### src/rtl/h_gate_pipe_param_pkg.sv
// Shared constants for the parametrised Hadamard butterfly pipeline.
// Default sample format S3.4 with a Q4 1/sqrt2 coefficient.
package h_gate_pipe_param_pkg;

  localparam int DEF_WIDTH = 8;
  localparam int DEF_FRAC  = 4;
  localparam int DEF_COEF  = 11;
  localparam int SAT_W     = 16;
  localparam int NCOMP     = 4;

  // Per-lane datapath component slots
  typedef enum int {
    C_SR = 0,
    C_SI = 1,
    C_DR = 2,
    C_DI = 3
  } comp_e;

endpackage

### src/rtl/h_gate_pipe_param_if.sv
// Handshake and packed lane bundle for the Hadamard pipeline.
// master drives beats in and accepts results; slave is the block.
interface h_gate_pipe_param_if
  import h_gate_pipe_param_pkg::*;
#(
  parameter int WIDTH = DEF_WIDTH,
  parameter int LANES = 1
);
  localparam int DW = LANES * WIDTH;

  logic             in_valid;
  logic             in_ready;
  logic [DW-1:0]    alpha_r;
  logic [DW-1:0]    alpha_i;
  logic [DW-1:0]    beta_r;
  logic [DW-1:0]    beta_i;
  logic             out_valid;
  logic             out_ready;
  logic [DW-1:0]    new_alpha_r;
  logic [DW-1:0]    new_alpha_i;
  logic [DW-1:0]    new_beta_r;
  logic [DW-1:0]    new_beta_i;
  logic [SAT_W-1:0] sat_count;

  modport master (
    output in_valid, alpha_r, alpha_i,
    output beta_r, beta_i, out_ready,
    input  in_ready, out_valid,
    input  new_alpha_r, new_alpha_i,
    input  new_beta_r, new_beta_i,
    input  sat_count
  );

  modport slave (
    input  in_valid, alpha_r, alpha_i,
    input  beta_r, beta_i, out_ready,
    output in_ready, out_valid,
    output new_alpha_r, new_alpha_i,
    output new_beta_r, new_beta_i,
    output sat_count
  );

endinterface

### src/rtl/h_gate_pipe_param_lane.sv
// Single-lane butterfly datapath: sum/diff, coefficient multiply,
// round/shift/saturate. Data only; the top owns the valid chain.
module h_butterfly_lane
  import h_gate_pipe_param_pkg::*;
#(
  parameter int WIDTH = DEF_WIDTH,
  parameter int FRAC  = DEF_FRAC,
  parameter int COEF  = DEF_COEF,
  parameter int ROUND = 1
) (
  input  logic                    clk,
  input  logic                    rst_s,
  input  logic                    en,
  input  logic signed [WIDTH-1:0] ar,
  input  logic signed [WIDTH-1:0] ai,
  input  logic signed [WIDTH-1:0] br,
  input  logic signed [WIDTH-1:0] bi,
  output logic signed [WIDTH-1:0] nar,
  output logic signed [WIDTH-1:0] nai,
  output logic signed [WIDTH-1:0] nbr,
  output logic signed [WIDTH-1:0] nbi,
  output logic                    clip
);

  localparam int SW   = WIDTH + 1;
  localparam int PW   = WIDTH + FRAC + 2;
  localparam int QW   = WIDTH + 2;
  localparam int RNDI =
    (ROUND != 0) ? (1 << (FRAC - 1)) : 0;

  localparam logic [FRAC:0] CU = COEF[FRAC:0];
  localparam logic signed [PW-1:0] KC = PW'(CU);
  localparam logic signed [PW-1:0] RADD = PW'(RNDI);
  localparam logic signed [QW-1:0] MAXV =
    QW'((1 << (WIDTH - 1)) - 1);
  localparam logic signed [QW-1:0] MINV =
    QW'(-(1 << (WIDTH - 1)));

  logic signed [SW-1:0]    s2   [NCOMP];
  logic signed [PW-1:0]    s3   [NCOMP];
  logic signed [WIDTH-1:0] s4   [NCOMP];
  logic signed [QW-1:0]    shf  [NCOMP];
  logic signed [WIDTH-1:0] satv [NCOMP];

  // Product never exceeds QW bits after the shift, so clip
  // detection on shf is exact.
  always_comb begin
    clip = 1'b0;
    for (int c = 0; c < NCOMP; c++) begin
      shf[c] = QW'((s3[c] + RADD) >>> FRAC);
      if (shf[c] > MAXV) begin
        satv[c] = MAXV[WIDTH-1:0];
        clip    = 1'b1;
      end else if (shf[c] < MINV) begin
        satv[c] = MINV[WIDTH-1:0];
        clip    = 1'b1;
      end else begin
        satv[c] = shf[c][WIDTH-1:0];
      end
    end
  end

  always_ff @(posedge clk) begin
    if (rst_s) begin
      for (int c = 0; c < NCOMP; c++) begin
        s2[c] <= '0;
        s3[c] <= '0;
        s4[c] <= '0;
      end
    end else if (en) begin
      s2[C_SR] <= SW'(ar) + SW'(br);
      s2[C_SI] <= SW'(ai) + SW'(bi);
      s2[C_DR] <= SW'(ar) - SW'(br);
      s2[C_DI] <= SW'(ai) - SW'(bi);
      for (int c = 0; c < NCOMP; c++) begin
        s3[c] <= PW'(s2[c]) * KC;
        s4[c] <= satv[c];
      end
    end
  end

  assign nar = s4[C_SR];
  assign nai = s4[C_SI];
  assign nbr = s4[C_DR];
  assign nbi = s4[C_DI];

endmodule

### src/rtl/h_gate_pipe_param.sv
// Multi-lane flow-controlled Hadamard butterfly, latency 4+EXTRA_STAGES.
// Optional saturation counter enabled by H_GATE_SAT_CNT_EN.
module h_gate_pipe_param
  import h_gate_pipe_param_pkg::*;
#(
  parameter int WIDTH        = DEF_WIDTH,
  parameter int FRAC         = DEF_FRAC,
  parameter int COEF         = DEF_COEF,
  parameter int LANES        = 1,
  parameter int ROUND        = 1,
  parameter int EXTRA_STAGES = 6
) (
  input logic clk,
  input logic rst_s,
  h_gate_pipe_param_if.slave io
);

  localparam int DW = LANES * WIDTH;
  localparam int BW = 4 * DW;
  localparam int L  = 4 + EXTRA_STAGES;

  logic             stall;
  logic             en;
  logic [L:1]       vld;
  logic [DW-1:0]    s1_ar, s1_ai, s1_br, s1_bi;
  logic [DW-1:0]    s4_ar, s4_ai, s4_br, s4_bi;
  logic [LANES-1:0] clip;
  logic [BW-1:0]    s4_bus;
  logic [BW-1:0]    out_bus;

  // Global stall: the whole pipe freezes while the head waits
  assign stall        = vld[L] & ~io.out_ready;
  assign en           = ~stall;
  assign io.in_ready  = en;
  assign io.out_valid = vld[L];

  always_ff @(posedge clk) begin
    if (rst_s) begin
      vld   <= '0;
      s1_ar <= '0;
      s1_ai <= '0;
      s1_br <= '0;
      s1_bi <= '0;
    end else if (en) begin
      vld   <= {vld[L-1:1], io.in_valid};
      s1_ar <= io.alpha_r;
      s1_ai <= io.alpha_i;
      s1_br <= io.beta_r;
      s1_bi <= io.beta_i;
    end
  end

  for (genvar k = 0; k < LANES; k++) begin : g_lane
    h_butterfly_lane #(
      .WIDTH (WIDTH),
      .FRAC  (FRAC),
      .COEF  (COEF),
      .ROUND (ROUND)
    ) u_lane (
      .clk   (clk),
      .rst_s (rst_s),
      .en    (en),
      .ar    (s1_ar[k*WIDTH +: WIDTH]),
      .ai    (s1_ai[k*WIDTH +: WIDTH]),
      .br    (s1_br[k*WIDTH +: WIDTH]),
      .bi    (s1_bi[k*WIDTH +: WIDTH]),
      .nar   (s4_ar[k*WIDTH +: WIDTH]),
      .nai   (s4_ai[k*WIDTH +: WIDTH]),
      .nbr   (s4_br[k*WIDTH +: WIDTH]),
      .nbi   (s4_bi[k*WIDTH +: WIDTH]),
      .clip  (clip[k])
    );
  end

  assign s4_bus = {s4_bi, s4_br, s4_ai, s4_ar};

  if (EXTRA_STAGES == 0) begin : g_nodly
    assign out_bus = s4_bus;
  end else begin : g_dly
    logic [BW-1:0] dly [EXTRA_STAGES];
    always_ff @(posedge clk) begin
      if (rst_s) begin
        for (int i = 0; i < EXTRA_STAGES; i++)
          dly[i] <= '0;
      end else if (en) begin
        dly[0] <= s4_bus;
        for (int i = 1; i < EXTRA_STAGES; i++)
          dly[i] <= dly[i-1];
      end
    end
    assign out_bus = dly[EXTRA_STAGES-1];
  end

  assign io.new_alpha_r = out_bus[0*DW +: DW];
  assign io.new_alpha_i = out_bus[1*DW +: DW];
  assign io.new_beta_r  = out_bus[2*DW +: DW];
  assign io.new_beta_i  = out_bus[3*DW +: DW];

`ifdef H_GATE_SAT_CNT_EN
  logic [SAT_W-1:0] sat_q;

  // clip is combinational off S3, counted as the beat enters S4
  always_ff @(posedge clk) begin
    if (rst_s)
      sat_q <= '0;
    else if (en && vld[3] && (|clip) && (sat_q != '1))
      sat_q <= sat_q + 1'b1;
  end

  assign io.sat_count = sat_q;
`else
  logic unused_clip;
  assign unused_clip  = ^clip;
  assign io.sat_count = '0;
`endif

endmodule

### src/flat_wrapper.sv
// flat-port wrapper written by rule: the top's interface ports become plain ports
module h_gate_pipe_param_flat import h_gate_pipe_param_pkg::*;
#(
  parameter int WIDTH        = DEF_WIDTH,
  parameter int FRAC         = DEF_FRAC,
  parameter int COEF         = DEF_COEF,
  parameter int LANES        = 1,
  parameter int ROUND        = 1,
  parameter int EXTRA_STAGES = 6
)
  (clk, rst_s, io_in_valid, io_alpha_r, io_alpha_i, io_beta_r, io_beta_i, io_out_ready, io_in_ready, io_out_valid, io_new_alpha_r, io_new_alpha_i, io_new_beta_r, io_new_beta_i, io_sat_count);
  h_gate_pipe_param_if #(.WIDTH(WIDTH), .LANES(LANES)) io_i ();
  input logic clk;
  input logic rst_s;
  input wire logic [$bits(io_i.in_valid)-1:0] io_in_valid;
  input wire logic [$bits(io_i.alpha_r)-1:0] io_alpha_r;
  input wire logic [$bits(io_i.alpha_i)-1:0] io_alpha_i;
  input wire logic [$bits(io_i.beta_r)-1:0] io_beta_r;
  input wire logic [$bits(io_i.beta_i)-1:0] io_beta_i;
  input wire logic [$bits(io_i.out_ready)-1:0] io_out_ready;
  output wire logic [$bits(io_i.in_ready)-1:0] io_in_ready;
  output wire logic [$bits(io_i.out_valid)-1:0] io_out_valid;
  output wire logic [$bits(io_i.new_alpha_r)-1:0] io_new_alpha_r;
  output wire logic [$bits(io_i.new_alpha_i)-1:0] io_new_alpha_i;
  output wire logic [$bits(io_i.new_beta_r)-1:0] io_new_beta_r;
  output wire logic [$bits(io_i.new_beta_i)-1:0] io_new_beta_i;
  output wire logic [$bits(io_i.sat_count)-1:0] io_sat_count;
  assign io_i.in_valid = io_in_valid;
  assign io_i.alpha_r = io_alpha_r;
  assign io_i.alpha_i = io_alpha_i;
  assign io_i.beta_r = io_beta_r;
  assign io_i.beta_i = io_beta_i;
  assign io_i.out_ready = io_out_ready;
  assign io_in_ready = io_i.in_ready;
  assign io_out_valid = io_i.out_valid;
  assign io_new_alpha_r = io_i.new_alpha_r;
  assign io_new_alpha_i = io_i.new_alpha_i;
  assign io_new_beta_r = io_i.new_beta_r;
  assign io_new_beta_i = io_i.new_beta_i;
  assign io_sat_count = io_i.sat_count;
  h_gate_pipe_param #(.WIDTH(WIDTH), .FRAC(FRAC), .COEF(COEF), .LANES(LANES), .ROUND(ROUND), .EXTRA_STAGES(EXTRA_STAGES)) u_core (.clk(clk), .rst_s(rst_s), .io(io_i));
endmodule
### config.mk
export PLATFORM = ihp-sg13g2
export DESIGN_NAME = h_gate_pipe_param_flat
export DESIGN_NICKNAME = d
export VERILOG_FILES = /design/src/rtl/h_gate_pipe_param_pkg.sv /design/src/rtl/h_gate_pipe_param_if.sv /design/src/rtl/h_gate_pipe_param_lane.sv /design/src/rtl/h_gate_pipe_param.sv /design/src/flat_wrapper.sv
export SDC_FILE = /design/constraint.sdc
export NUM_CORES = 1
export LEC_CHECK = 0
export ABC_AREA = 1
export ABC_CLOCK_PERIOD_IN_PS = 4700
export BUFFER_PORTS_ARGS = -buffer_cell sg13g2_buf_2
export CORE_AREA = 20 20 249 252
export CTS_CLUSTER_DIAMETER = 80
export DETAILED_ROUTE_END_ITERATION = 8
export DIE_AREA = 0 0 269 272
export PLACE_DENSITY = 0.95
export REMOVE_ABC_BUFFERS = 1
export SLEW_MARGIN = 20
export SYNTH_ARGS = -nofsm -noshare
export SYNTH_HDL_FRONTEND = slang
export SYNTH_HIERARCHICAL = 1
export SYNTH_SLANG_ARGS = --single-unit
### constraint.sdc
create_clock -name clk -period 4.7 [get_ports clk]
set_input_delay 0.94 -clock clk [delete_from_list [all_inputs] [get_ports clk]]
set_output_delay 0.94 -clock clk [all_outputs]
set_load 0.01 [all_outputs]
; After elaboration in Yosys (flattened, before gate mapping)
; Memory sizes are Yosys's and may differ from the RTL's.
; Cells that the tools add are included.
[totals]
elab_cells = 81
output_inout_bits = 50
memories = 4
ram_bits = 316
regBits = 42
[op_classes]
bitwise_logic = 21
order_cmp = 8
multipliers = 4
addsub = 8
mux = 31
[mem_list]
columns = memory, depth, width, read_ports, rd_ports_with_merged_regs, wr, line
row1 = u_core.g_dly.dly, 6, 32, 6, 0, 6, h_gate_pipe_param.sv:80  ; logic [BW-1:0] dly [EXTRA_STAGES];
row2 = u_core.g_lane[0].u_lane.s3, 4, 14, 4, 0, 4, h_gate_pipe_param_lane.sv:40  ; logic signed [PW-1:0] s3 [NCOMP];
row3 = u_core.g_lane[0].u_lane.s2, 4, 9, 4, 0, 4, h_gate_pipe_param_lane.sv:39  ; logic signed [SW-1:0] s2 [NCOMP];
row4 = u_core.g_lane[0].u_lane.s4, 4, 8, 4, 0, 4, h_gate_pipe_param_lane.sv:41  ; logic signed [WIDTH-1:0] s4 [NCOMP];
[op_table]
columns = operator, n
row1 = 32-bit 2-to-1 mux, 6
row2 = 8-bit 2-to-1 mux, 12
row3 = 14-bit by 5-bit adder with 14-bit output (second input constant), 4
row4 = 9-bit by 5-bit multiplier with 14-bit output (second input constant), 4
row5 = 14-bit 2-to-1 mux, 4
row6 = 10-bit by 8-bit greater-than comparator with 1-bit output (second input constant), 4
row7 = 10-bit by 8-bit < comparator with 1-bit output (second input constant), 4
row8 = 9-bit 2-to-1 mux, 4
row9 = 8-bit by 8-bit adder with 9-bit output, 2
row10 = 1-bit bitwise OR, 18
row11 = 8-bit by 8-bit subtractor with 9-bit output, 2
row12 = 1-bit 2-to-1 mux, 5
row13 = 1-bit inverter, 2
row14 = 1-bit AND, 1

; Depth between registers and ports, before layout
; Gate-level depths: netlist of run 1.
[depth]
word_depth = 6
depth_mapped = 17
ltp_nobuf = 17

; By module
; Netlist of run 1, hierarchy kept.
[by_module_without_submodules]
columns = mod, area_each_um2, cells_per_inst, seq_area_each_um2, instances
row1 = h_gate_pipe_param, 19708.0, 1094, 11463.4, 1
row2 = h_butterfly_lane, 14502.5, 1107, 5192.8, 1

; Worst setup path before layout of run 1
; OpenSTA, ideal clock, no wires.
[synth_timing]
path_type = in2out
startpoint = input port io_out_ready
endpoint = output port io_in_ready
arrival_time_ns = 1.224
n_path_buf = 2
path_stages = 4
path_slack_ns = 2.536
cell_sequence = inv_1 > nand2_2 > buf_8 > buf_2
[synth_via]
elab_chain_len = 3
[synth_lines]
columns = item, line
row1 = "start, declared", flat_wrapper.sv:20  ; input wire logic [$bits(io_i.out_ready)-1:0] io_out_ready;
row2 = 1-bit inverter, h_gate_pipe_param.sv:32  ; assign stall = vld[L] & ~io.out_ready;
row3 = 1-bit AND, h_gate_pipe_param.sv:32
row4 = 1-bit inverter, h_gate_pipe_param.sv:33  ; assign en = ~stall;
row5 = "end, declared", flat_wrapper.sv:21  ; output wire logic [$bits(io_i.in_ready)-1:0] io_in_ready;
; No other way between the ends.

==> flow_summary.toml, run 1 <==
[timing]
rsz0062_at_grt = "false"
setup_violations = 0
worst_slew_pin_slew_ns = 0.3030
max_freq_ghz = 0.4177
layout_worst_path_cycle_share_pct = 50.93
drv_fanout = 0
fin_crit_ns = 2.394
skew_ns = 0.01406
relSlewSlack_pct = 87.91
hold_viol = 0
fin_hold_ws_ns = 0.2882
slew_violations = 0

[global_route]
grt_pass1_vias = 14670
overflow = 0
grt_use_total_pct = 9.919
grt_pass1_wl_mm = 91.27
antenna_found_initial = 0
grt_max_degree = 9

[run]
maxCapViolations = 0

[yosys]
syn_area_um2 = 34180
yosysWarnings = 6
syn-instance-count = 2197
syn_avg_cell_area_um2 = 15.56

[floorplanning]
core_um2 = 51820
io_pins = 86
start_util_pct = 65.95
die_w_um = 269
fp.dieH_um = 272
tap_cells = 0
fp-row-count = 60
die-area_um2 = 73170

[finish]
final_common_cell = "nand3_1"
syn_to_final_growth_pct = 11.48
instances_no_fill = 2660
postLayoutCellArea_um2 = 38100
n_antenna_cell = 0
final_nets = 2691
drive_above_1_share_pct = 7.744
nFillCells = 2172
most-common-layout-cells = "516 x nand3_1, 454 x nand2_1, 340 x dfrbpq_1, 340 x tiehi, 186 x buf_1"

[route]
firstDrtPassIters = 5
wl_per_cell_um = 20.74
metal4_length_mm = 2.754
routed_via_density = 5.692
dr.first_iter.drc_count = 1027
routed_wl_mm = 55.16
wl_metal3_mm = 19.78
post-route-drc-count = 0
wl_metal2_mm = 32.62
dr_total_vias = 15140
route.antenna.remaining_nets = 0

[clock_tree]
cts_hold_buf = 0
clock_path_buffers = 3
cts_resized = 0
cts.repair_timing.setup_buffer_count = 0
clock_sinks = 340
clock_latency_ns = 0.33
cts_root_buf = "buf_8"
htree_num_levels = 3
numCtsBuffers = 52
path_clk_slew_ns = 0.03
cts_tree = "done"

[pwr]
power.density_nw_per_um2 = 197.1
leakage_nw = 1106
ir_worst_vdd_mv = 5.115
total_power_mw = 7.508

[placed_design]
routabilityCongestion = 0.4926
placed_cell_area_um2 = 35680
dp_hpwl_mm = 39.13
numPortBuffers = 69
dp.cells = 2601

[worst_setup_path]
crit_fanout = 8
crit_type = "in -> reg"
cp-start-kind = "primary input"
worstPathArrival_ns = 2.58
critPathRequiredTime_ns = 4.89
crit_path_end_kind = "register"

[status]
status = "complete, no violations"

[min_path]
hold_class = "reg -> reg"
-- metal layers --
layer	GRT usage (%)	up-vias	part of all wire [%]
Metal5	0	-	0.020
Metal4	0.2796	2	5.0
Metal3	12.54	475	36
Metal2	28.79	6650	59
Metal1	-	8015	-
-- registers in the layout, indices dropped and copies added (netlist names), 10 cells and up --
register	cells
u_core/g_lane.u_lane/s3	40
u_core/g_dly.dly	192
u_core/vld	10
u_core/g_lane.u_lane/s2	34
u_core/g_lane.u_lane/s4	32
-- power breakdown --
part / switching, mW / internal (mW)
logic: 0.424 / 0.301
registers: 0.105 / 4.20
clock network: 0.845 / 1.63
total: 1.37 / 6.13
-- worst max-delay path, stage by stage --
cell	delay, ns
buf_2	0.06
inv_1	0.06
nand2_2	0.06
buf_1	0.14
nor2_1	0.16
buf_1	0.20
buf_1	0.15
buf_1	0.16
buf_1	0.17
buf_1	0.18
buf_1	0.16
nand2_1	0.08
o21ai_1	0.04
-- final timing paths --
path                                                            start                                               to  slack [ns]  cells past startpoint
worst max-delay path                                     io_out_ready  u_core/g_lane[0].u_lane/s3[1][10]$_SDFFCE_PN0P_        2.31                     13
worst min-delay path            u_core/g_dly.dly[0][82]$_SDFFCE_PN0P_           u_core/g_dly.dly[0][114]$_SDFFCE_PN0P_        0.29                      2
worst max register to register            u_core/vld[10]$_SDFFE_PP0N_  u_core/g_lane[0].u_lane/s3[1][10]$_SDFFCE_PN0P_        2.79                     11
worst min register to register  u_core/g_dly.dly[0][82]$_SDFFCE_PN0P_           u_core/g_dly.dly[0][114]$_SDFFCE_PN0P_        0.29                      2
-- stage by stage --
stage | utilization, % | setup TNS (ns) | setup WS [ns]
finish | 73.52 | 0 | 2.306
global route | 73.52 | 0 | 2.169
CTS | 73.52 | 0 | 2.310
detailed placement | 68.86 | 0 | 2.063
global placement | 68.86 | 0 | 2.186
floorplan | - | -41.42 | -0.9834
-- layout make-up --
cell class                      instances  area, um2  area share, %
Inverter                              122      696.7          1.829
Clock inverter                          1      5.443        0.01429
Multi-Input combinational cell       1527      13760          36.11
Timing Repair Buffer                  256       1985          5.210
Tie cell                              356       2584          6.782
Clock buffer                           58       2413          6.334
Sequential cell                       340      16660          43.72
No activity file was read; power rests on OpenSTA's default activity.
==> run 2: changes to the inputs <==
- ABC_AREA: 1 -> 0
- ABC_CLOCK_PERIOD_IN_PS: 4700 -> 2400
- CORE_AREA: 20 20 249 252 -> 20 20 270 273
- DIE_AREA: 0 0 269 272 -> 0 0 290 293
- PLACE_DENSITY: 0.95 -> 0.91
- clock period: 4.7 -> 2.4 ns (I/O delays scaled with it)
==> run 2 against run 1 <==
- global-route usage decreased by 0.16 points
- utilization decreased by 4.3 points
- sequential power grew 94%
- non-clock buffer count increased by 54
- critical endpoint is now u_core/g_lane[0].u_lane/s3[0][11]$_SDFFCE_PN0P_
- highest routed layer unchanged
==> flow_summary.toml, run 2 <==
[status]
status = "complete, no violations"

[placed_design]
routabilityCongestion = 0.4952
dp.cells = 2788
numPortBuffers = 69
dp_hpwl_mm = 47.64
dp_slack_ns = 0.4691
placed_cell_area_um2 = 40590

[timing]
skew_ns = 0.006512
setup_ws_ns = 0.4457
worst_slew_pin_slew_ns = 0.5218
relSlewSlack_pct = 79.19
setup_tns_ns = 0
hold_viol = 0
setup_violations = 0
rsz0062_at_grt = "false"
max_freq_ghz = 0.5117
slew_violations = 0
fin_crit_ns = 1.954
drv_fanout = 0
fin_hold_ws_ns = 0.3075
layout_worst_path_cycle_share_pct = 81.43

[global_route]
overflow = 0
antenna_found_initial = 0
grt_max_degree = 9
grt_use_total_pct = 9.759
grt_pass1_vias = 16510
grt_pass1_wl_mm = 104.1

[yosys]
yosysWarnings = 6
syn-instance-count = 2377
syn_avg_cell_area_um2 = 16.13
syn_area_um2 = 38330

[floorplanning]
die_w_um = 290
die-area_um2 = 84970
start_util_pct = 61.56
fp.dieH_um = 293
io_pins = 86
tap_cells = 0
core_um2 = 62270
fp-row-count = 66

[finish]
postLayoutCellArea_um2 = 43120
fin_util_pct = 69.24
nFillCells = 2757
most-common-layout-cells = "353 x nor2b_1, 340 x dfrbpq_1, 340 x tiehi, 248 x mux2_1, 233 x buf_1"
top_regs = "u_core/g_dly.dly: 192 flops, u_core/g_lane.u_lane/s3: 40 flops, u_core/g_lane.u_lane/s2: 34 flops"
drive_above_1_share_pct = 4.981
instances_no_fill = 2851
n_antenna_cell = 0
largest_reg_flops = 192
final_common_cell = "nor2b_1"
syn_to_final_growth_pct = 12.49
final_nets = 2880
largest-register = "u_core/g_dly.dly"

[route]
dr.first_iter.drc_count = 1133
post-route-drc-count = 0
routed_via_density = 5.939
route.antenna.remaining_nets = 0
firstDrtPassIters = 5
dr_total_vias = 16930
routed_wl_mm = 64.50
wl_per_cell_um = 22.62

[worst_setup_path]
crit_fanout = 7
crit_type = "reg -> reg"
r2r_slack_ns = 0.45
crit_path_end_kind = "register"
endpoint = "u_core/g_lane[0].u_lane/s3[0][11]$_SDFFCE_PN0P_"
worstPathArrival_ns = 2.16
cp-start-kind = "register"
r2r_start = "u_core/g_lane[0].u_lane/s2[0][7]$_SDFFCE_PN0P_"
rr_worst_depth = 9
critPathRequiredTime_ns = 2.61
cp-startpoint = "u_core/g_lane[0].u_lane/s2[0][7]$_SDFFCE_PN0P_"
r2r-end = "u_core/g_lane[0].u_lane/s3[0][11]$_SDFFCE_PN0P_"

[clock_tree]
cts.repair_timing.setup_buffer_count = 0
cts_hold_buf = 0
htree_num_levels = 3
clock_latency_ns = 0.32
clock_path_buffers = 3
numCtsBuffers = 54
cts_tree = "done"
clock_sinks = 340
cts_root_buf = "buf_8"
path_clk_slew_ns = 0.03
cts_resized = 0

[pwr]
leakage_nw = 1481
power.density_nw_per_um2 = 354.3
total_power_mw = 15.28
ir_worst_vdd_mv = 5.610

[run]
maxCapViolations = 0

[min_path]
hold_class = "reg -> reg"
==> run 2: changes by cell type in the layout (fill, tap and decap cells not counted), sizes merged, moves of 38 or more <==
cell,before,now
o21ai,110,184
nand2,498,136
buf,314,370
nor2,98,181
nand3,516,50
nor2b,28,355
a221oi,0,38
mux2,0,248
inv,123,58
a21oi,79,154
==> run 2: how the worst min path moves through the flow <==
stage,startpoint,to,slack (ns),depth (start not counted)
2_1_floorplan,u_core/vld[9]$_SDFFE_PP0N_,u_core/vld[10]$_SDFFE_PP0N_,0.26,2
3_3_place_gp,u_core/g_lane[0].u_lane/s4[0][15]$_SDFFCE_PN0P_,u_core/g_lane[0].u_lane/s4[0][15]$_SDFFCE_PN0P_,0.29,2
3_5_place_dp,u_core/g_lane[0].u_lane/s4[0][7]$_SDFFCE_PN0P_,u_core/g_lane[0].u_lane/s4[0][7]$_SDFFCE_PN0P_,0.29,2
4_1_cts,u_core/g_lane[0].u_lane/s3[0][9]$_SDFFCE_PN0P_,u_core/g_lane[0].u_lane/s3[0][9]$_SDFFCE_PN0P_,0.31,2
5_1_grt,u_core/g_lane[0].u_lane/s3[0][9]$_SDFFCE_PN0P_,u_core/g_lane[0].u_lane/s3[0][9]$_SDFFCE_PN0P_,0.32,2
6_report,u_core/vld[9]$_SDFFE_PP0N_,u_core/vld[10]$_SDFFE_PP0N_,0.31,2
==> run 2: routing by layer <==
| metal | track usage [%] | part of all wire [%] | wire length, um | vias up |
|---|---|---|---|---|
| Metal1 | - | - | - | 8827 |
| Metal2 | 27.24 | 57 | 36970 | 7475 |
| Metal3 | 13.15 | 38 | 24390 | 622 |
| Metal4 | 0.3060 | 4.8 | 3087 | 8 |
| Metal5 | 0 | 0.088 | 57 | - |
==> run 2: final cells by class <==
| cell class | instances | area [um2] | share of cell area, % |
|---|---|---|---|
| multi-input combinational | 1727 | 18640 | 43.24 |
| sequential | 340 | 16660 | 38.63 |
| tie | 356 | 2584 | 5.992 |
| clock buffer | 60 | 2504 | 5.807 |
| timing repair buffer | 310 | 2404 | 5.576 |
| inverter | 55 | 304.8 | 0.7070 |
| clock inverter | 3 | 21.77 | 0.05050 |
==> run 2: power by group <==
| group | total (mW) | switching (mW) | internal, mW |
|---|---|---|---|
| sequential | 8.36 | 0.198 | 8.17 |
| clock | 4.98 | 1.66 | 3.32 |
| combinational | 1.93 | 1.09 | 0.840 |
| total | 15.3 | 2.95 | 12.3 |
==> run 2: critical path, stage by stage (launching register included) <==
cell and delay [ns]:
dfrbpq_1 0.26, inv_1 0.15, buf_1 0.17, nor2_1 0.24, a21oi_1 0.12, o21ai_1 0.13, xnor2_1 0.15, a221oi_1 0.30
a221oi_1 0.14, or3_1 0.17
